### src/rtl/pipeline_hazard_controller_pkg.sv
// Shared types and constants for the pipeline hazard controller.
// Build option HAZARD_STALL_STATS_EN is handled in the top module.
package pipeline_ctrl_pkg;

   typedef enum logic [0:0] {
      IDLE    = 1'b0,
      MD_BUSY = 1'b1
   } state_e;

   localparam logic [4:0] REG_ZERO               = 5'd0;
   localparam int         MULDIV_LATENCY_DEFAULT = 32;

   typedef struct packed {
      logic pc_hold;
      logic ifid_hold;
      logic idex_hold;
      logic exmem_hold;
      logic ifid_flush;
      logic idex_bubble;
      logic exmem_bubble;
      logic memwb_bubble;
      logic muldiv_start;
      logic muldiv_done;
   } hz_ctl_t;

endpackage

### src/rtl/pipeline_hazard_controller_if.sv
// Hazard-status inputs and stall/flush controls exchanged between the
// pipeline datapath (master) and the hazard controller (slave).
interface pipeline_hazard_controller_if;
   logic [4:0] ID_ADDR1;
   logic [4:0] ID_ADDR2;
   logic       ID_USES1;
   logic       ID_USES2;
   logic [4:0] EX_ADDR;
   logic       EX_MEMREAD;
   logic       EX_MULDIV;
   logic       BJ_TAKEN;
   logic       DMEM_BUSY;

   logic       PC_HOLD;
   logic       IFID_HOLD;
   logic       IDEX_HOLD;
   logic       EXMEM_HOLD;
   logic       IFID_FLUSH;
   logic       IDEX_BUBBLE;
   logic       EXMEM_BUBBLE;
   logic       MEMWB_BUBBLE;
   logic       MULDIV_START;
   logic       MULDIV_DONE;

   modport master (
      output ID_ADDR1, ID_ADDR2, ID_USES1, ID_USES2, EX_ADDR,
             EX_MEMREAD, EX_MULDIV, BJ_TAKEN, DMEM_BUSY,
      input  PC_HOLD, IFID_HOLD, IDEX_HOLD, EXMEM_HOLD, IFID_FLUSH,
             IDEX_BUBBLE, EXMEM_BUBBLE, MEMWB_BUBBLE, MULDIV_START, MULDIV_DONE
   );

   modport slave (
      input  ID_ADDR1, ID_ADDR2, ID_USES1, ID_USES2, EX_ADDR,
             EX_MEMREAD, EX_MULDIV, BJ_TAKEN, DMEM_BUSY,
      output PC_HOLD, IFID_HOLD, IDEX_HOLD, EXMEM_HOLD, IFID_FLUSH,
             IDEX_BUBBLE, EXMEM_BUBBLE, MEMWB_BUBBLE, MULDIV_START, MULDIV_DONE
   );
endinterface

### src/rtl/pipeline_hazard_controller_load_use_detector.sv
// Combinational load-use check: the load in EX writes a register the ID
// instruction reads. x0 is hardwired, so it never creates a dependency.
module load_use_detector
   import pipeline_ctrl_pkg::*;
(
   input  logic [4:0] id_addr1_i,
   input  logic [4:0] id_addr2_i,
   input  logic       id_uses1_i,
   input  logic       id_uses2_i,
   input  logic [4:0] ex_addr_i,
   input  logic       ex_memread_i,
   output logic       lu_o
);

   logic hit1;
   logic hit2;

   assign hit1 = id_uses1_i & (id_addr1_i == ex_addr_i);
   assign hit2 = id_uses2_i & (id_addr2_i == ex_addr_i);
   assign lu_o = ex_memread_i & (ex_addr_i != REG_ZERO) & (hit1 | hit2);

endmodule

### src/rtl/pipeline_hazard_controller.sv
// Stall/flush sequencer for the 5-stage pipeline: load-use, iterative divide,
// data-memory wait and branch flush. HAZARD_STALL_STATS_EN adds stall/flush counters.
//
//  state   | meaning
//  IDLE    | no divide in flight; DMEM/branch/load-use hazards handled directly
//  MD_BUSY | divide occupying EX; count = cycles left before the result is valid
module pipeline_hazard_controller
   import pipeline_ctrl_pkg::*;
#(
   parameter int MULDIV_LATENCY = MULDIV_LATENCY_DEFAULT,
   parameter int CNT_W          = 8
) (
   input  logic                         CLK,
   input  logic                         RESET,
   pipeline_hazard_controller_if.slave  hz
`ifdef HAZARD_STALL_STATS_EN
   ,
   output logic [31:0]                  STALL_CYCLES,
   output logic [31:0]                  FLUSH_COUNT
`endif
);

   localparam logic [CNT_W-1:0] CNT_LOAD = CNT_W'(MULDIV_LATENCY - 1);
   localparam logic [CNT_W-1:0] CNT_ONE  = CNT_W'(1);

   state_e           state_q, state_d;
   logic [CNT_W-1:0] count_q, count_d;
   hz_ctl_t          ctl;
   hz_ctl_t          ctl_out;
   logic             lu;

   load_use_detector u_lu (
      .id_addr1_i   (hz.ID_ADDR1),
      .id_addr2_i   (hz.ID_ADDR2),
      .id_uses1_i   (hz.ID_USES1),
      .id_uses2_i   (hz.ID_USES2),
      .ex_addr_i    (hz.EX_ADDR),
      .ex_memread_i (hz.EX_MEMREAD),
      .lu_o         (lu)
   );

   always_ff @(posedge CLK or posedge RESET) begin
      if (RESET) begin
         state_q <= IDLE;
         count_q <= '0;
      end else begin
         state_q <= state_d;
         count_q <= count_d;
      end
   end

   always_comb begin
      ctl     = '0;
      state_d = state_q;
      count_d = count_q;

      // The divider runs regardless of memory stalls, so the count always ticks.
      if (state_q == MD_BUSY && count_q != '0) begin
         count_d = count_q - CNT_ONE;
      end

      if (hz.DMEM_BUSY) begin
         ctl.pc_hold      = 1'b1;
         ctl.ifid_hold    = 1'b1;
         ctl.idex_hold    = 1'b1;
         ctl.exmem_hold   = 1'b1;
         ctl.memwb_bubble = 1'b1;
      end else if (state_q == MD_BUSY) begin
         if (count_q != '0) begin
            ctl.pc_hold      = 1'b1;
            ctl.ifid_hold    = 1'b1;
            ctl.idex_hold    = 1'b1;
            ctl.exmem_bubble = 1'b1;
         end else begin
            ctl.muldiv_done = 1'b1;
            state_d         = IDLE;
         end
      end else if (hz.EX_MULDIV) begin
         ctl.muldiv_start = 1'b1;
         ctl.pc_hold      = 1'b1;
         ctl.ifid_hold    = 1'b1;
         ctl.idex_hold    = 1'b1;
         ctl.exmem_bubble = 1'b1;
         count_d          = CNT_LOAD;
         state_d          = MD_BUSY;
      end else if (hz.BJ_TAKEN) begin
         ctl.ifid_flush  = 1'b1;
         ctl.idex_bubble = 1'b1;
      end else if (lu) begin
         ctl.pc_hold     = 1'b1;
         ctl.ifid_hold   = 1'b1;
         ctl.idex_bubble = 1'b1;
      end
   end

   // Keep the divider and pipeline quiet while reset is held, whatever the inputs.
   assign ctl_out = RESET ? '0 : ctl;

   assign hz.PC_HOLD      = ctl_out.pc_hold;
   assign hz.IFID_HOLD    = ctl_out.ifid_hold;
   assign hz.IDEX_HOLD    = ctl_out.idex_hold;
   assign hz.EXMEM_HOLD   = ctl_out.exmem_hold;
   assign hz.IFID_FLUSH   = ctl_out.ifid_flush;
   assign hz.IDEX_BUBBLE  = ctl_out.idex_bubble;
   assign hz.EXMEM_BUBBLE = ctl_out.exmem_bubble;
   assign hz.MEMWB_BUBBLE = ctl_out.memwb_bubble;
   assign hz.MULDIV_START = ctl_out.muldiv_start;
   assign hz.MULDIV_DONE  = ctl_out.muldiv_done;

`ifdef HAZARD_STALL_STATS_EN
   logic [31:0] stall_q, stall_d;
   logic [31:0] flush_q, flush_d;

   assign stall_d = stall_q + {31'd0, ctl_out.pc_hold};
   assign flush_d = flush_q + {31'd0, ctl_out.ifid_flush};

   always_ff @(posedge CLK or posedge RESET) begin
      if (RESET) begin
         stall_q <= '0;
         flush_q <= '0;
      end else begin
         stall_q <= stall_d;
         flush_q <= flush_d;
      end
   end

   assign STALL_CYCLES = stall_q;
   assign FLUSH_COUNT  = flush_q;
`endif

endmodule
### src/flat_wrapper.sv
// flat-port wrapper written by rule: the top's interface ports become plain ports
module pipeline_hazard_controller_flat import pipeline_ctrl_pkg::*;
#(
   parameter int MULDIV_LATENCY = MULDIV_LATENCY_DEFAULT,
   parameter int CNT_W          = 8
)
  (CLK, RESET, hz_ID_ADDR1, hz_ID_ADDR2, hz_ID_USES1, hz_ID_USES2, hz_EX_ADDR, hz_EX_MEMREAD, hz_EX_MULDIV, hz_BJ_TAKEN, hz_DMEM_BUSY, hz_PC_HOLD, hz_IFID_HOLD, hz_IDEX_HOLD, hz_EXMEM_HOLD, hz_IFID_FLUSH, hz_IDEX_BUBBLE, hz_EXMEM_BUBBLE, hz_MEMWB_BUBBLE, hz_MULDIV_START, hz_MULDIV_DONE);
  pipeline_hazard_controller_if hz_i ();
  input  logic CLK;
  input  logic RESET;
  input wire logic [$bits(hz_i.ID_ADDR1)-1:0] hz_ID_ADDR1;
  input wire logic [$bits(hz_i.ID_ADDR2)-1:0] hz_ID_ADDR2;
  input wire logic [$bits(hz_i.ID_USES1)-1:0] hz_ID_USES1;
  input wire logic [$bits(hz_i.ID_USES2)-1:0] hz_ID_USES2;
  input wire logic [$bits(hz_i.EX_ADDR)-1:0] hz_EX_ADDR;
  input wire logic [$bits(hz_i.EX_MEMREAD)-1:0] hz_EX_MEMREAD;
  input wire logic [$bits(hz_i.EX_MULDIV)-1:0] hz_EX_MULDIV;
  input wire logic [$bits(hz_i.BJ_TAKEN)-1:0] hz_BJ_TAKEN;
  input wire logic [$bits(hz_i.DMEM_BUSY)-1:0] hz_DMEM_BUSY;
  output wire logic [$bits(hz_i.PC_HOLD)-1:0] hz_PC_HOLD;
  output wire logic [$bits(hz_i.IFID_HOLD)-1:0] hz_IFID_HOLD;
  output wire logic [$bits(hz_i.IDEX_HOLD)-1:0] hz_IDEX_HOLD;
  output wire logic [$bits(hz_i.EXMEM_HOLD)-1:0] hz_EXMEM_HOLD;
  output wire logic [$bits(hz_i.IFID_FLUSH)-1:0] hz_IFID_FLUSH;
  output wire logic [$bits(hz_i.IDEX_BUBBLE)-1:0] hz_IDEX_BUBBLE;
  output wire logic [$bits(hz_i.EXMEM_BUBBLE)-1:0] hz_EXMEM_BUBBLE;
  output wire logic [$bits(hz_i.MEMWB_BUBBLE)-1:0] hz_MEMWB_BUBBLE;
  output wire logic [$bits(hz_i.MULDIV_START)-1:0] hz_MULDIV_START;
  output wire logic [$bits(hz_i.MULDIV_DONE)-1:0] hz_MULDIV_DONE;
  assign hz_i.ID_ADDR1 = hz_ID_ADDR1;
  assign hz_i.ID_ADDR2 = hz_ID_ADDR2;
  assign hz_i.ID_USES1 = hz_ID_USES1;
  assign hz_i.ID_USES2 = hz_ID_USES2;
  assign hz_i.EX_ADDR = hz_EX_ADDR;
  assign hz_i.EX_MEMREAD = hz_EX_MEMREAD;
  assign hz_i.EX_MULDIV = hz_EX_MULDIV;
  assign hz_i.BJ_TAKEN = hz_BJ_TAKEN;
  assign hz_i.DMEM_BUSY = hz_DMEM_BUSY;
  assign hz_PC_HOLD = hz_i.PC_HOLD;
  assign hz_IFID_HOLD = hz_i.IFID_HOLD;
  assign hz_IDEX_HOLD = hz_i.IDEX_HOLD;
  assign hz_EXMEM_HOLD = hz_i.EXMEM_HOLD;
  assign hz_IFID_FLUSH = hz_i.IFID_FLUSH;
  assign hz_IDEX_BUBBLE = hz_i.IDEX_BUBBLE;
  assign hz_EXMEM_BUBBLE = hz_i.EXMEM_BUBBLE;
  assign hz_MEMWB_BUBBLE = hz_i.MEMWB_BUBBLE;
  assign hz_MULDIV_START = hz_i.MULDIV_START;
  assign hz_MULDIV_DONE = hz_i.MULDIV_DONE;
  pipeline_hazard_controller #(.MULDIV_LATENCY(MULDIV_LATENCY), .CNT_W(CNT_W)) u_core (.CLK(CLK), .RESET(RESET), .hz(hz_i));
endmodule
### config.mk
export PLATFORM = ihp-sg13g2
export DESIGN_NAME = pipeline_hazard_controller_flat
export DESIGN_NICKNAME = d
export VERILOG_FILES = /design/src/rtl/pipeline_hazard_controller_pkg.sv /design/src/rtl/pipeline_hazard_controller_if.sv /design/src/rtl/pipeline_hazard_controller_load_use_detector.sv /design/src/rtl/pipeline_hazard_controller.sv /design/src/flat_wrapper.sv
export SDC_FILE = /design/constraint.sdc
export NUM_CORES = 1
export LEC_CHECK = 0
export BUFFER_PORTS_ARGS = -buffer_cell sg13g2_buf_2
export CAP_MARGIN = 20
export CORE_AREA = 20 20 83 86
export DETAILED_ROUTE_END_ITERATION = 12
export DIE_AREA = 0 0 103 106
export GPL_TIMING_DRIVEN = 0
export HOLD_SLACK_MARGIN = 0.15
export PLACE_DENSITY = 0.64
export SYNTH_ARGS = -nofsm -noshare
export SYNTH_HDL_FRONTEND = slang
export SYNTH_SLANG_ARGS = --single-unit
export TNS_END_PERCENT = 100
### constraint.sdc
create_clock -name CLK -period 1.2 [get_ports CLK]
set_input_delay 0.06 -clock CLK [delete_from_list [all_inputs] [get_ports CLK]]
set_output_delay 0.06 -clock CLK [all_outputs]
set_load 0.03 [all_outputs]
==> results of run 1 <==
## Yosys cell counts (all sizes together) (2+ instances only)
cell type	count
nor3	6
nand3	5
a21oi	3
a21o	2
mux2	2
inv	5
o21ai	13
xnor2	2
nor2	6
and2	2
nand2	11
dfrbpq	9
buf	3
xor2	8
nor4	3
nor2b	3
## worst max-delay path by stage
| stage | to | cells past startpoint | slack (ns) |
|---|---|---|---|
| final | hz_PC_HOLD | 7 | -0.002 |
| after global routing | hz_PC_HOLD | 7 | -0.13 |
| after CTS | hz_PC_HOLD | 7 | -0.03 |
| after detailed placement | hz_PC_HOLD | 7 | -0.08 |
| after global placement | hz_PC_HOLD | 7 | -0.07 |
| after floorplan | hz_PC_HOLD | 6 | 0.0001 |
## area by class of cell
class	count	area share [%]
Timing Repair Buffer	47	26.6
Buffer	3	1.76
Clock inverter	1	0.311
Sequential cell	9	25.6
Clock buffer	3	1.55
Multi-Input combinational cell	72	42.7
Inverter	5	1.55
## cell families after synthesis
logic type      Yosys count
mux                       2
buf+inv                   8
compound gates           19
simple gates             41
flops                     9
xor+xnor                 10
## worst min-delay path: stages
cell	delay [ns]
buf_2	0.06
nand2_1	0.10
a22oi_1	0.09
## sequential cells by signal (all words and copies together) (netlist names)
register / flops
u_core.count_q: 8
u_core.state_q: 1
## stage by stage
stage,util (%),std cells
global placement,40.6,121
finish,46.4,140
floorplan,-,89
CTS,44.8,138
global route,46.4,140
detailed placement,41.0,123
## where the power goes
group          switching [mW]  total [mW]  internal (mW)
clock                  0.0665       0.119         0.0522
combinational          0.0454      0.0958         0.0504
sequential                  0       0.383          0.383
total                   0.112       0.598          0.486
## per-layer routing
metal   vias up  part of all wire [%]  routed length [microns]
Metal5        -                  0.19                        6
Metal4        2                   1.1                       33
Metal3       14                    39                     1200
Metal2      315                    60                     1840
Metal1      417                     -                        -
## repair_timing
action	4_1_cts	5_1_grt
resized for setup	7	6
pin swaps	3	4
endpoints found under the hold margin	1	0
setup buffers	10	8
setup endpoints to repair	5	11
hold buffers	1	0
==> results.sh, run 1 <==
export IMPL_synth_xor_area_share_pct=11.7
export IMPL_muxShareOfSynthArea_pct=2.94
export IMPL_timing_fmax_mhz=832
export IMPL_cp_required_ns=1.14
export IMPL_ys_warnings_count=1
export IMPL_finalSetupTns_ns=-0.00198
export IMPL_synth_compound_area_share_pct=14.7
export IMPL_violations="negative setup slack"
export IMPL_finalCritPeriodShare_pct=100
export IMPL_gr_total_overflow=0
export IMPL_crit_slowest_cell="dfrbpq_2"
export IMPL_antenna_found_initial=0
export IMPL_insertion_delay_ns=0.16
export IMPL_crit_path_end_kind="output port"
export IMPL_place_hpwl_microns=2460
export IMPL_ys_seq_area_share_pct=35.7
export IMPL_initial_core_util_pct=32.7
export IMPL_fillers=236
export IMPL_grt_busiest_layer="Metal2"
export IMPL_use_metal3_pct=5.89
export IMPL_dieHeight_microns=106
export IMPL_drtIter0Drc=36
export IMPL_syn_nets=112
export IMPL_grtUsagemetal2_pct=11.4
export IMPL_track_usage_pct=4.10
export IMPL_cts_sinks=9
export IMPL_dp_slack_ns=-0.0814
export IMPL_synthesis_instances=89
export IMPL_crit_path_start_kind="flop"
export IMPL_via_per_inst=5.34
export IMPL_grt_metal4_usage_pct=0
export IMPL_reg2reg_slack_ns=0.09
export IMPL_clk_path_buf_depth=2
export IMPL_r2r_start="u_core.count_q[1]$_DFF_PP0_"
export IMPL_final_cell_area_sq_um=1750
export IMPL_port_buffers=32
export IMPL_r2r_end="u_core.count_q[4]$_DFF_PP0_"
export IMPL_setup_ws_ns=-0.00198
export IMPL_powerDensity_nw_per_um2=341
export IMPL_critical_path_startpoint="u_core.count_q[1]$_DFF_PP0_"
export IMPL_yosys_register_bits=9
export IMPL_io_pins=33
export IMPL_mostFrequentLayoutCells="buf_2, o21ai_1, buf_1"
export IMPL_ys_flop_type="dfrbpq_1"
export IMPL_grt_pass1_wl_microns=4930
export IMPL_cts_root_buf="buf_2"
export IMPL_placed_cell_area_sq_um=1550
export IMPL_area_delta_synth_final_pct=41.9
export IMPL_cp_top_family="simple AND/OR/NAND/NOR gates"
export IMPL_setup_viol=1
export IMPL_path_max_fanout=4
export IMPL_antenna_left=0
export IMPL_setup_worst_path_class="flop to output port"
export IMPL_wire_per_inst_microns=22.0
export IMPL_ff2ff_path_depth=8
export IMPL_p_leak_nw=136
export IMPL_synth_comb_area_leader="simple AND/OR/NAND/NOR gates"
export IMPL_routed_wl_microns=3080
export IMPL_vias=748
export IMPL_drv_fanout=0
export IMPL_post_route_min_period_ns=1.20
export IMPL_rsz0062_at_grt="yes"
export IMPL_coreArea_sq_um=3770
export IMPL_tritoncts="built"
export IMPL_nWellTaps=0
export IMPL_path_clk_slew_ns=0.06
export IMPL_dieWidth_microns=103
export IMPL_h_tree_depth=1
export IMPL_layout_drive_gt1_share_pct=34.3
export IMPL_avgSynthCellArea_sq_um=13.9
export IMPL_grt_pass1_vias=805
export IMPL_drc=0
export IMPL_nNetsFinal=164
export IMPL_cp_slowest_stage_delay_ns=0.21
export IMPL_ys_types=24
export IMPL_diodes=0
export IMPL_hp_class="primary input to flop"
export IMPL_tightest_slew_ns=0.214
export IMPL_die_area_sq_um=10900
export IMPL_drv_cap=0
export IMPL_gp_congestion=0.549
export IMPL_hold_violations=0
export IMPL_peakVddDrop_v=0.00418
export IMPL_grt_max_degree=9
export IMPL_holdPathEnd="u_core.state_q$_DFFE_PP0N_"
export IMPL_hold_worst_slack_ns=0.173
export IMPL_regArea_sq_um=448
export IMPL_critPathBufInv=2
export IMPL_arrival_ns=1.14
export IMPL_slew_violations=0
export IMPL_path_cells="nor4_2 > nand4_1 > a21oi_1 > nor2_2 > a21o_2 > buf_2 > buf_4"
export IMPL_final_common_cell="buf_2"
export IMPL_status="finished, violations left"
export IMPL_dr_pass1_iters=4
export IMPL_syn_area_sq_um=1240
export IMPL_yosys_area_share_simple_pct=30.4
export IMPL_worstHoldPathCells=3
export IMPL_timing_slew_headroom_pct=91.5
export IMPL_synth_area_leader_cell="dfrbpq_1"
export IMPL_fin_skew_ns=0.0119
export IMPL_hold_start="hz_EX_MULDIV"
export IMPL_numCtsBuffers=3
export IMPL_power_total_uw=598
export IMPL_synthTopCellsByArea="dfrbpq_1, o21ai_1, xor2_1"
export IMPL_rows=16
export IMPL_synth_top_area_share_pct=35.7
export IMPL_multi_input_area_sq_um=748
No activity file was read; power rests on OpenSTA's default activity.
==> inputs of run 2 (changes only) <==
ABC_AREA = 1   (was not set)
PLACE_DENSITY = 0.68   (was 0.64)
==> run 2 against run 1 <==
The run still ends with negative setup slack unresolved. Largest cell class unchanged. Non-clock buffer count is 14 higher. Maximum frequency is 13% lower. Combinational power grew to 6.1 times the previous value. Sequential cell count stayed put. Core utilization is 9.5 points higher. Critical endpoint is now hz_IDEX_HOLD. Clock power hardly changed. Design area is 20% higher. Sequential power is 55% higher. Die area stayed put. Critical path depth is 5 higher.
==> results.sh, run 2 <==
export IMPL_crit_path_end_kind="output port"
export IMPL_port_buffers=32
export IMPL_yosys_register_bits=9
export IMPL_synth_top_area_share_pct=31.8
export IMPL_clk_path_buf_depth=2
export IMPL_timing_fmax_mhz=727
export IMPL_placed_cell_area_sq_um=1690
export IMPL_critPathBufInv=4
export IMPL_cp_depth=12
export IMPL_synthesis_instances=123
export IMPL_timing_slew_headroom_pct=91.1
export IMPL_nNetsFinal=212
export IMPL_final_core_util_pct=56.0
export IMPL_dieHeight_microns=106
export IMPL_place_hpwl_microns=2750
export IMPL_drc=0
export IMPL_h_tree_depth=1
export IMPL_power_total_mw=1.30
export IMPL_antenna_found_initial=0
export IMPL_crit_slowest_cell="dfrbpq_2"
export IMPL_nWellTaps=0
export IMPL_finalCritPeriodShare_pct=115
export IMPL_via_per_inst=5.19
export IMPL_synth_area_leader_cell="dfrbpq_1"
export IMPL_r2r_end="u_core.count_q[6]$_DFF_PP0_"
export IMPL_largest_register="u_core.count_q"
export IMPL_layout_drive_gt1_share_pct=31.4
export IMPL_tightest_slew_ns=0.222
export IMPL_arrival_ns=1.32
export IMPL_gp_congestion=0.585
export IMPL_hold_violations=0
export IMPL_area_delta_synth_final_pct=52.2
export IMPL_syn_nets=146
export IMPL_setup_ws_ns=-0.176
export IMPL_critical_path_startpoint="u_core.count_q[1]$_DFF_PP0_"
export IMPL_hp_class="primary input to async pin"
export IMPL_final_cell_area_sq_um=2110
export IMPL_crit_path_start_kind="flop"
export IMPL_coreArea_sq_um=3770
export IMPL_ys_flop_type="dfrbpq_1"
export IMPL_initial_core_util_pct=36.8
export IMPL_synthTopCellsByArea="dfrbpq_1, nand2_1, inv_1"
export IMPL_grt_max_degree=9
export IMPL_vias=976
export IMPL_drv_cap=0
export IMPL_largest_register_ffs=8
export IMPL_finalSetupTns_ns=-1.09
export IMPL_reg_top3="u_core.count_q (8), u_core.state_q (1)"
export IMPL_cp_required_ns=1.14
export IMPL_insertion_delay_ns=0.16
export IMPL_mostFrequentLayoutCells="buf_2, buf_1, inv_1, nand2_1, nand3_1"
export IMPL_io_pins=33
export IMPL_setup_viol=13
export IMPL_grt_busiest_layer="Metal2"
export IMPL_path_cells="nor2_2 > nand3_1 > nor2_2 > nand3_1 > buf_1 > nand2_2 > buf_8 > buf_2 > nand2_2 > nand2_2 > nand2b_1 > buf_8"
export IMPL_gr_total_overflow=0
export IMPL_powerDensity_nw_per_um2=614
export IMPL_cp_slowest_stage_delay_ns=0.20
export IMPL_routed_wl_microns=3880
export IMPL_wire_per_inst_microns=20.6
export IMPL_ys_warnings_count=1
export IMPL_cp_top_family="simple AND/OR/NAND/NOR gates"
export IMPL_antenna_left=0
export IMPL_grt_pass1_vias=965
export IMPL_path_max_fanout=3
export IMPL_path_clk_slew_ns=0.06
export IMPL_ys_seq_area_share_pct=31.8
export IMPL_final_common_cell="buf_2"
export IMPL_grt_metal4_usage_pct=0
export IMPL_dieWidth_microns=103
export IMPL_fin_skew_ns=0.00982
export IMPL_ys_top_cells_by_count="inv_1, nand2_1, nand3_1, nor2_1, dfrbpq_1"
export IMPL_reg2reg_slack_ns=-0.09
export IMPL_use_metal3_pct=6.95
export IMPL_die_area_sq_um=10900
export IMPL_drv_fanout=0
export IMPL_peakVddDrop_v=0.00671
export IMPL_crit_end="hz_IDEX_HOLD"
export IMPL_tritoncts="built"
export IMPL_status="finished, violations left"
export IMPL_drtIter0Drc=32
export IMPL_ff2ff_path_depth=11
export IMPL_r2r_start="u_core.count_q[1]$_DFF_PP0_"
export IMPL_avgSynthCellArea_sq_um=11.3
export IMPL_dr_pass1_iters=4
export IMPL_numCtsBuffers=3
export IMPL_setup_worst_path_class="flop to output port"
export IMPL_grt_pass1_wl_microns=6180
export IMPL_diodes=0
export IMPL_p_leak_nw=119
export IMPL_ys_types=19
export IMPL_rows=16
export IMPL_syn_area_sq_um=1390
export IMPL_slew_violations=0
export IMPL_violations="negative setup slack"
export IMPL_cts_sinks=9
export IMPL_grtUsagemetal2_pct=14.9
export IMPL_rsz0062_at_grt="yes"
export IMPL_track_usage_pct=5.15
export IMPL_cts_root_buf="buf_2"
export IMPL_post_route_min_period_ns=1.38
export IMPL_cp_common_cell="nand2_2"
-- run 2: cell count changes after synthesis, sizes merged, moves of 2 or more --
cell / before / now
inv: 5 / 24
nor4: 3 / 1
nand3: 5 / 13
nand2b: 0 / 5
o21ai: 13 / 8
nor2: 6 / 15
xor2: 8 / 2
xnor2: 2 / 5
nand2: 11 / 26
and2: 2 / 0
a21oi: 3 / 6
mux2: 2 / 0
nor3: 6 / 1
-- run 2: area by class of cell --
type | instances | area, sq um
fill | 222 | 1660
timing repair buffer | 62 | 666
sequential | 9 | 448
inverter | 24 | 147
clock buffer | 3 | 27.2
clock inverter | 1 | 5.44
multi-input combinational | 87 | 802
buffer | 2 | 16.3
-- run 2: how the worst min path moves through the flow --
| stage | startpoint | end | cells after the start |
|---|---|---|---|
| 5_1_grt | RESET | u_core.count_q[7]$_DFF_PP0_ | 2 |
| 2_1_floorplan | hz_DMEM_BUSY | u_core.state_q$_DFFE_PP0N_ | 2 |
| 3_3_place_gp | u_core.count_q[7]$_DFF_PP0_ | u_core.count_q[7]$_DFF_PP0_ | 2 |
| 4_1_cts | RESET | u_core.count_q[7]$_DFF_PP0_ | 2 |
| 6_report | RESET | u_core.count_q[7]$_DFF_PP0_ | 2 |
| 3_5_place_dp | u_core.count_q[7]$_DFF_PP0_ | u_core.count_q[7]$_DFF_PP0_ | 2 |
-- run 2: worst reg2reg max path, stage by stage (launching register included) --
cell	delay [ns]
dfrbpq_2	0.20
nor2_2	0.08
nand3_1	0.13
nor2_2	0.07
nand3_1	0.10
buf_1	0.10
nand2_2	0.05
buf_8	0.08
buf_1	0.08
buf_8	0.08
nand2_2	0.06
o21ai_1	0.12
-- run 2: kinds of logic after synthesis --
family                 synth area share, %
buffers and inverters                 12.3
AO/OA/AOI/OAI                         10.1
AND/OR/NAND/NOR                       38.6
flip-flops                            31.8
XOR/XNOR                              7.32
-- run 2: per-layer routing --
metal | part of all wire (%) | wire length (microns) | vias to the layer above
Metal1 | - | - | 512
Metal2 | 61 | 2360 | 422
Metal3 | 36 | 1380 | 42
Metal4 | 3.4 | 131 | 0
Metal5 | 0 | 0 | -
-- run 2: timing repair --
item / in CTS / in global routing
resized for setup: 17 / 18
pin swaps: 8 / 8
endpoints found under the setup margin: 13 / 14
hold buffers: 1 / 0
setup buffers: 36 / 9
hold endpoints to repair: 1 / 0
-- run 2: through the flow --
step / hold slack [ns] / setup slack [ns] / cells
final: 0.201 / -0.176 / 188
after global routing: 0.206 / -0.317 / 188
after CTS: 0.190 / -0.185 / 191
after detailed placement: 0.266 / -0.314 / 157
after global placement: 0.261 / -0.0502 / 155
after floorplan: 0.191 / 0.000508 / 123
-- run 2: where the power goes --
| part | switching, mW | internal [mW] |
|---|---|---|
| clock | 0.0658 | 0.0522 |
| combinational | 0.285 | 0.298 |
| sequential | 0.0432 | 0.551 |
| total | 0.394 | 0.902 |
==> inputs of run 3 (changes only) <==
CTS_CLUSTER_DIAMETER = 40   (was not set)
clock period = 1.6 ns   (was 1.2 ns; I/O delays follow)
==> run 3 against run 2 <==
The run now ends clean. Via count decreased by 16%. Die area unchanged. Sequential share of layout area increased by 3.2 points. First-iteration DRC count decreased by 16%. Combinational power decreased by 51%. Global-route usage decreased by 0.86 points. Critical path type unchanged. Critical endpoint is now hz_PC_HOLD. Largest cell class unchanged. Largest power group unchanged.
==> results.sh, run 3 (same netlist as run 2, synthesis figures left out) <==
export IMPL_timing_slew_headroom_pct=91.3
export IMPL_tightest_slew_ns=0.218
export IMPL_antenna_left=0
export IMPL_initial_core_util_pct=36.8
export IMPL_finalSetupTns_ns=0
export IMPL_dieWidth_microns=103
export IMPL_setup_ws_ns=0.124
export IMPL_dp_slack_ns=0.0659
export IMPL_p_seq_share_pct=54.1
export IMPL_r2r_start="u_core.count_q[0]$_DFF_PP0_"
export IMPL_largest_register="u_core.count_q"
export IMPL_routed_wl_microns=3230
export IMPL_path_clk_slew_ns=0.06
export IMPL_clk_path_buf_depth=2
export IMPL_wire_per_inst_microns=19.1
export IMPL_status="finished clean"
export IMPL_die_area_sq_um=10900
export IMPL_setup_viol=0
export IMPL_timing_fmax_mhz=677
export IMPL_grt_max_degree=9
export IMPL_final_cell_area_sq_um=1820
export IMPL_cp_required_ns=1.52
export IMPL_arrival_ns=1.40
export IMPL_coreArea_sq_um=3770
export IMPL_dr_pass1_iters=4
export IMPL_power_frac_clock_pct=10.9
export IMPL_track_usage_pct=4.30
export IMPL_final_common_cell="buf_2"
export IMPL_vias=819
export IMPL_grt_pass1_vias=857
export IMPL_diodes=0
export IMPL_r2r_end="u_core.count_q[0]$_DFF_PP0_"
export IMPL_swShare_pct=29.1
export IMPL_via_per_inst=4.85
export IMPL_reg_top3="u_core.count_q (8), u_core.state_q (1)"
export IMPL_io_pins=33
export IMPL_cts_root_buf="buf_2"
export IMPL_insertion_delay_ns=0.16
export IMPL_grt_pass1_wl_microns=5160
export IMPL_placed_cell_area_sq_um=1690
export IMPL_nWellTaps=0
export IMPL_p_switching_uw=239
export IMPL_setup_worst_path_class="flop to output port"
export IMPL_gp_congestion=0.585
export IMPL_crit_path_end_kind="output port"
export IMPL_antenna_found_initial=0
export IMPL_numCtsBuffers=3
export IMPL_area_delta_synth_final_pct=30.8
export IMPL_gr_total_overflow=0
export IMPL_place_hpwl_microns=2750
export IMPL_nNetsFinal=193
export IMPL_drc=0
export IMPL_hp_class="primary input to async pin"
export IMPL_tritoncts="built"
export IMPL_drtIter0Drc=27
export IMPL_crit_end="hz_PC_HOLD"
export IMPL_layout_drive_gt1_share_pct=26.0
export IMPL_path_max_fanout=8
export IMPL_crit_path_start_kind="flop"
export IMPL_finalCritPeriodShare_pct=92.3
export IMPL_power_internal_uw=584
export IMPL_combPwrFrac_pct=35.0
export IMPL_port_buffers=32
export IMPL_mostFrequentLayoutCells="buf_2, inv_1, nand2_1"
export IMPL_peakVddDrop_v=0.00391
export IMPL_cts_sinks=9
export IMPL_h_tree_depth=1
export IMPL_reg2reg_slack_ns=0.45
export IMPL_critical_path_startpoint="u_core.count_q[0]$_DFF_PP0_"
export IMPL_p_leak_nw=131
export IMPL_drv_fanout=0
export IMPL_ff2ff_path_depth=9
export IMPL_largest_register_ffs=8
export IMPL_drv_cap=0
export IMPL_slew_violations=0
export IMPL_hold_violations=0
export IMPL_hold_worst_slack_ns=0.198
export IMPL_post_route_min_period_ns=1.48
export IMPL_powerDensity_nw_per_um2=453
export IMPL_fin_skew_ns=0.0105
export IMPL_dieHeight_microns=106
export IMPL_rows=16
-- run 3: changes by cell type in the layout (fill, tap and decap cells not counted), moves of 2 or more --
cell | previous run | this run
a21oi_1 | 4 | 6
a21oi_2 | 2 | 0
buf_1 | 24 | 10
buf_8 | 7 | 2
dfrbpq_1 | 5 | 8
dfrbpq_2 | 4 | 1
inv_1 | 22 | 24
-- run 3: metal layers --
layer / routed length (microns) / share of wire (%) / vias up / track usage (%)
Metal5: 0 / 0 / - / 0
Metal4: 22 / 0.68 / 0 / 0
Metal3: 1210 / 38 / 9 / 6.45
Metal2: 1990 / 62 / 333 / 11.5
Metal1: - / - / 477 / -
-- run 3: how the worst min path moves through the flow --
stage / depth (start not counted) / end / slack [ns] / startpoint
2_1_floorplan: 2 / u_core.state_q$_DFFE_PP0N_ / 0.21 / hz_DMEM_BUSY
3_3_place_gp: 2 / u_core.count_q[7]$_DFF_PP0_ / 0.26 / u_core.count_q[7]$_DFF_PP0_
3_5_place_dp: 2 / u_core.count_q[7]$_DFF_PP0_ / 0.27 / u_core.count_q[7]$_DFF_PP0_
4_1_cts: 2 / u_core.count_q[7]$_DFF_PP0_ / 0.21 / RESET
5_1_grt: 2 / u_core.count_q[7]$_DFF_PP0_ / 0.22 / RESET
6_report: 2 / u_core.count_q[7]$_DFF_PP0_ / 0.20 / RESET
-- run 3: final cells by class --
| type | count | area (sq um) |
|---|---|---|
| fill | 238 | 1960 |
| multi-input combinational | 87 | 777 |
| sequential | 9 | 443 |
| timing repair buffer | 42 | 394 |
| inverter | 24 | 132 |
| buffer | 3 | 38.1 |
| clock buffer | 3 | 27.2 |
| clock inverter | 1 | 5.44 |
-- run 3: power by group through the flow --
stage / clock, mW / sequential [mW] / combinational, mW
finish: 0.0900 / 0.446 / 0.288
global route: 0.0982 / 0.450 / 0.320
CTS: 0.0924 / 0.442 / 0.263
detailed placement: 0 / 0.449 / 0.255
global placement: 0 / 0.444 / 0.244
floorplan: 0 / 0.438 / 0.188
-- run 3: worst max-delay path, stage by stage (launching register included) --
cell and delay [ns]:
dfrbpq_2 0.21, nor2_2 0.10, nand3_1 0.14, nor2_2 0.10, nand3_1 0.11, nand2_2 0.06
buf_8 0.08, buf_8 0.07, nand3_1 0.07, nor2_1 0.08, nor2b_1 0.05, buf_1 0.07
buf_4 0.09
-- run 3: repair_timing --
item	CTS	global route
pin swaps	2	5
resized for setup	1	4
setup buffers	2	5
endpoints found under the hold margin	1	0
setup endpoints to repair	3	4
hold buffers	1	0
-- run 3: metrics by stage --
step	utilization [%]	instances	total power, mW
2_1_floorplan	-	123	0.626
3_3_place_gp	44.5	155	0.688
3_5_place_dp	44.9	157	0.705
4_1_cts	46.6	164	0.797
5_1_grt	48.1	169	0.869
6_report	48.1	169	0.823
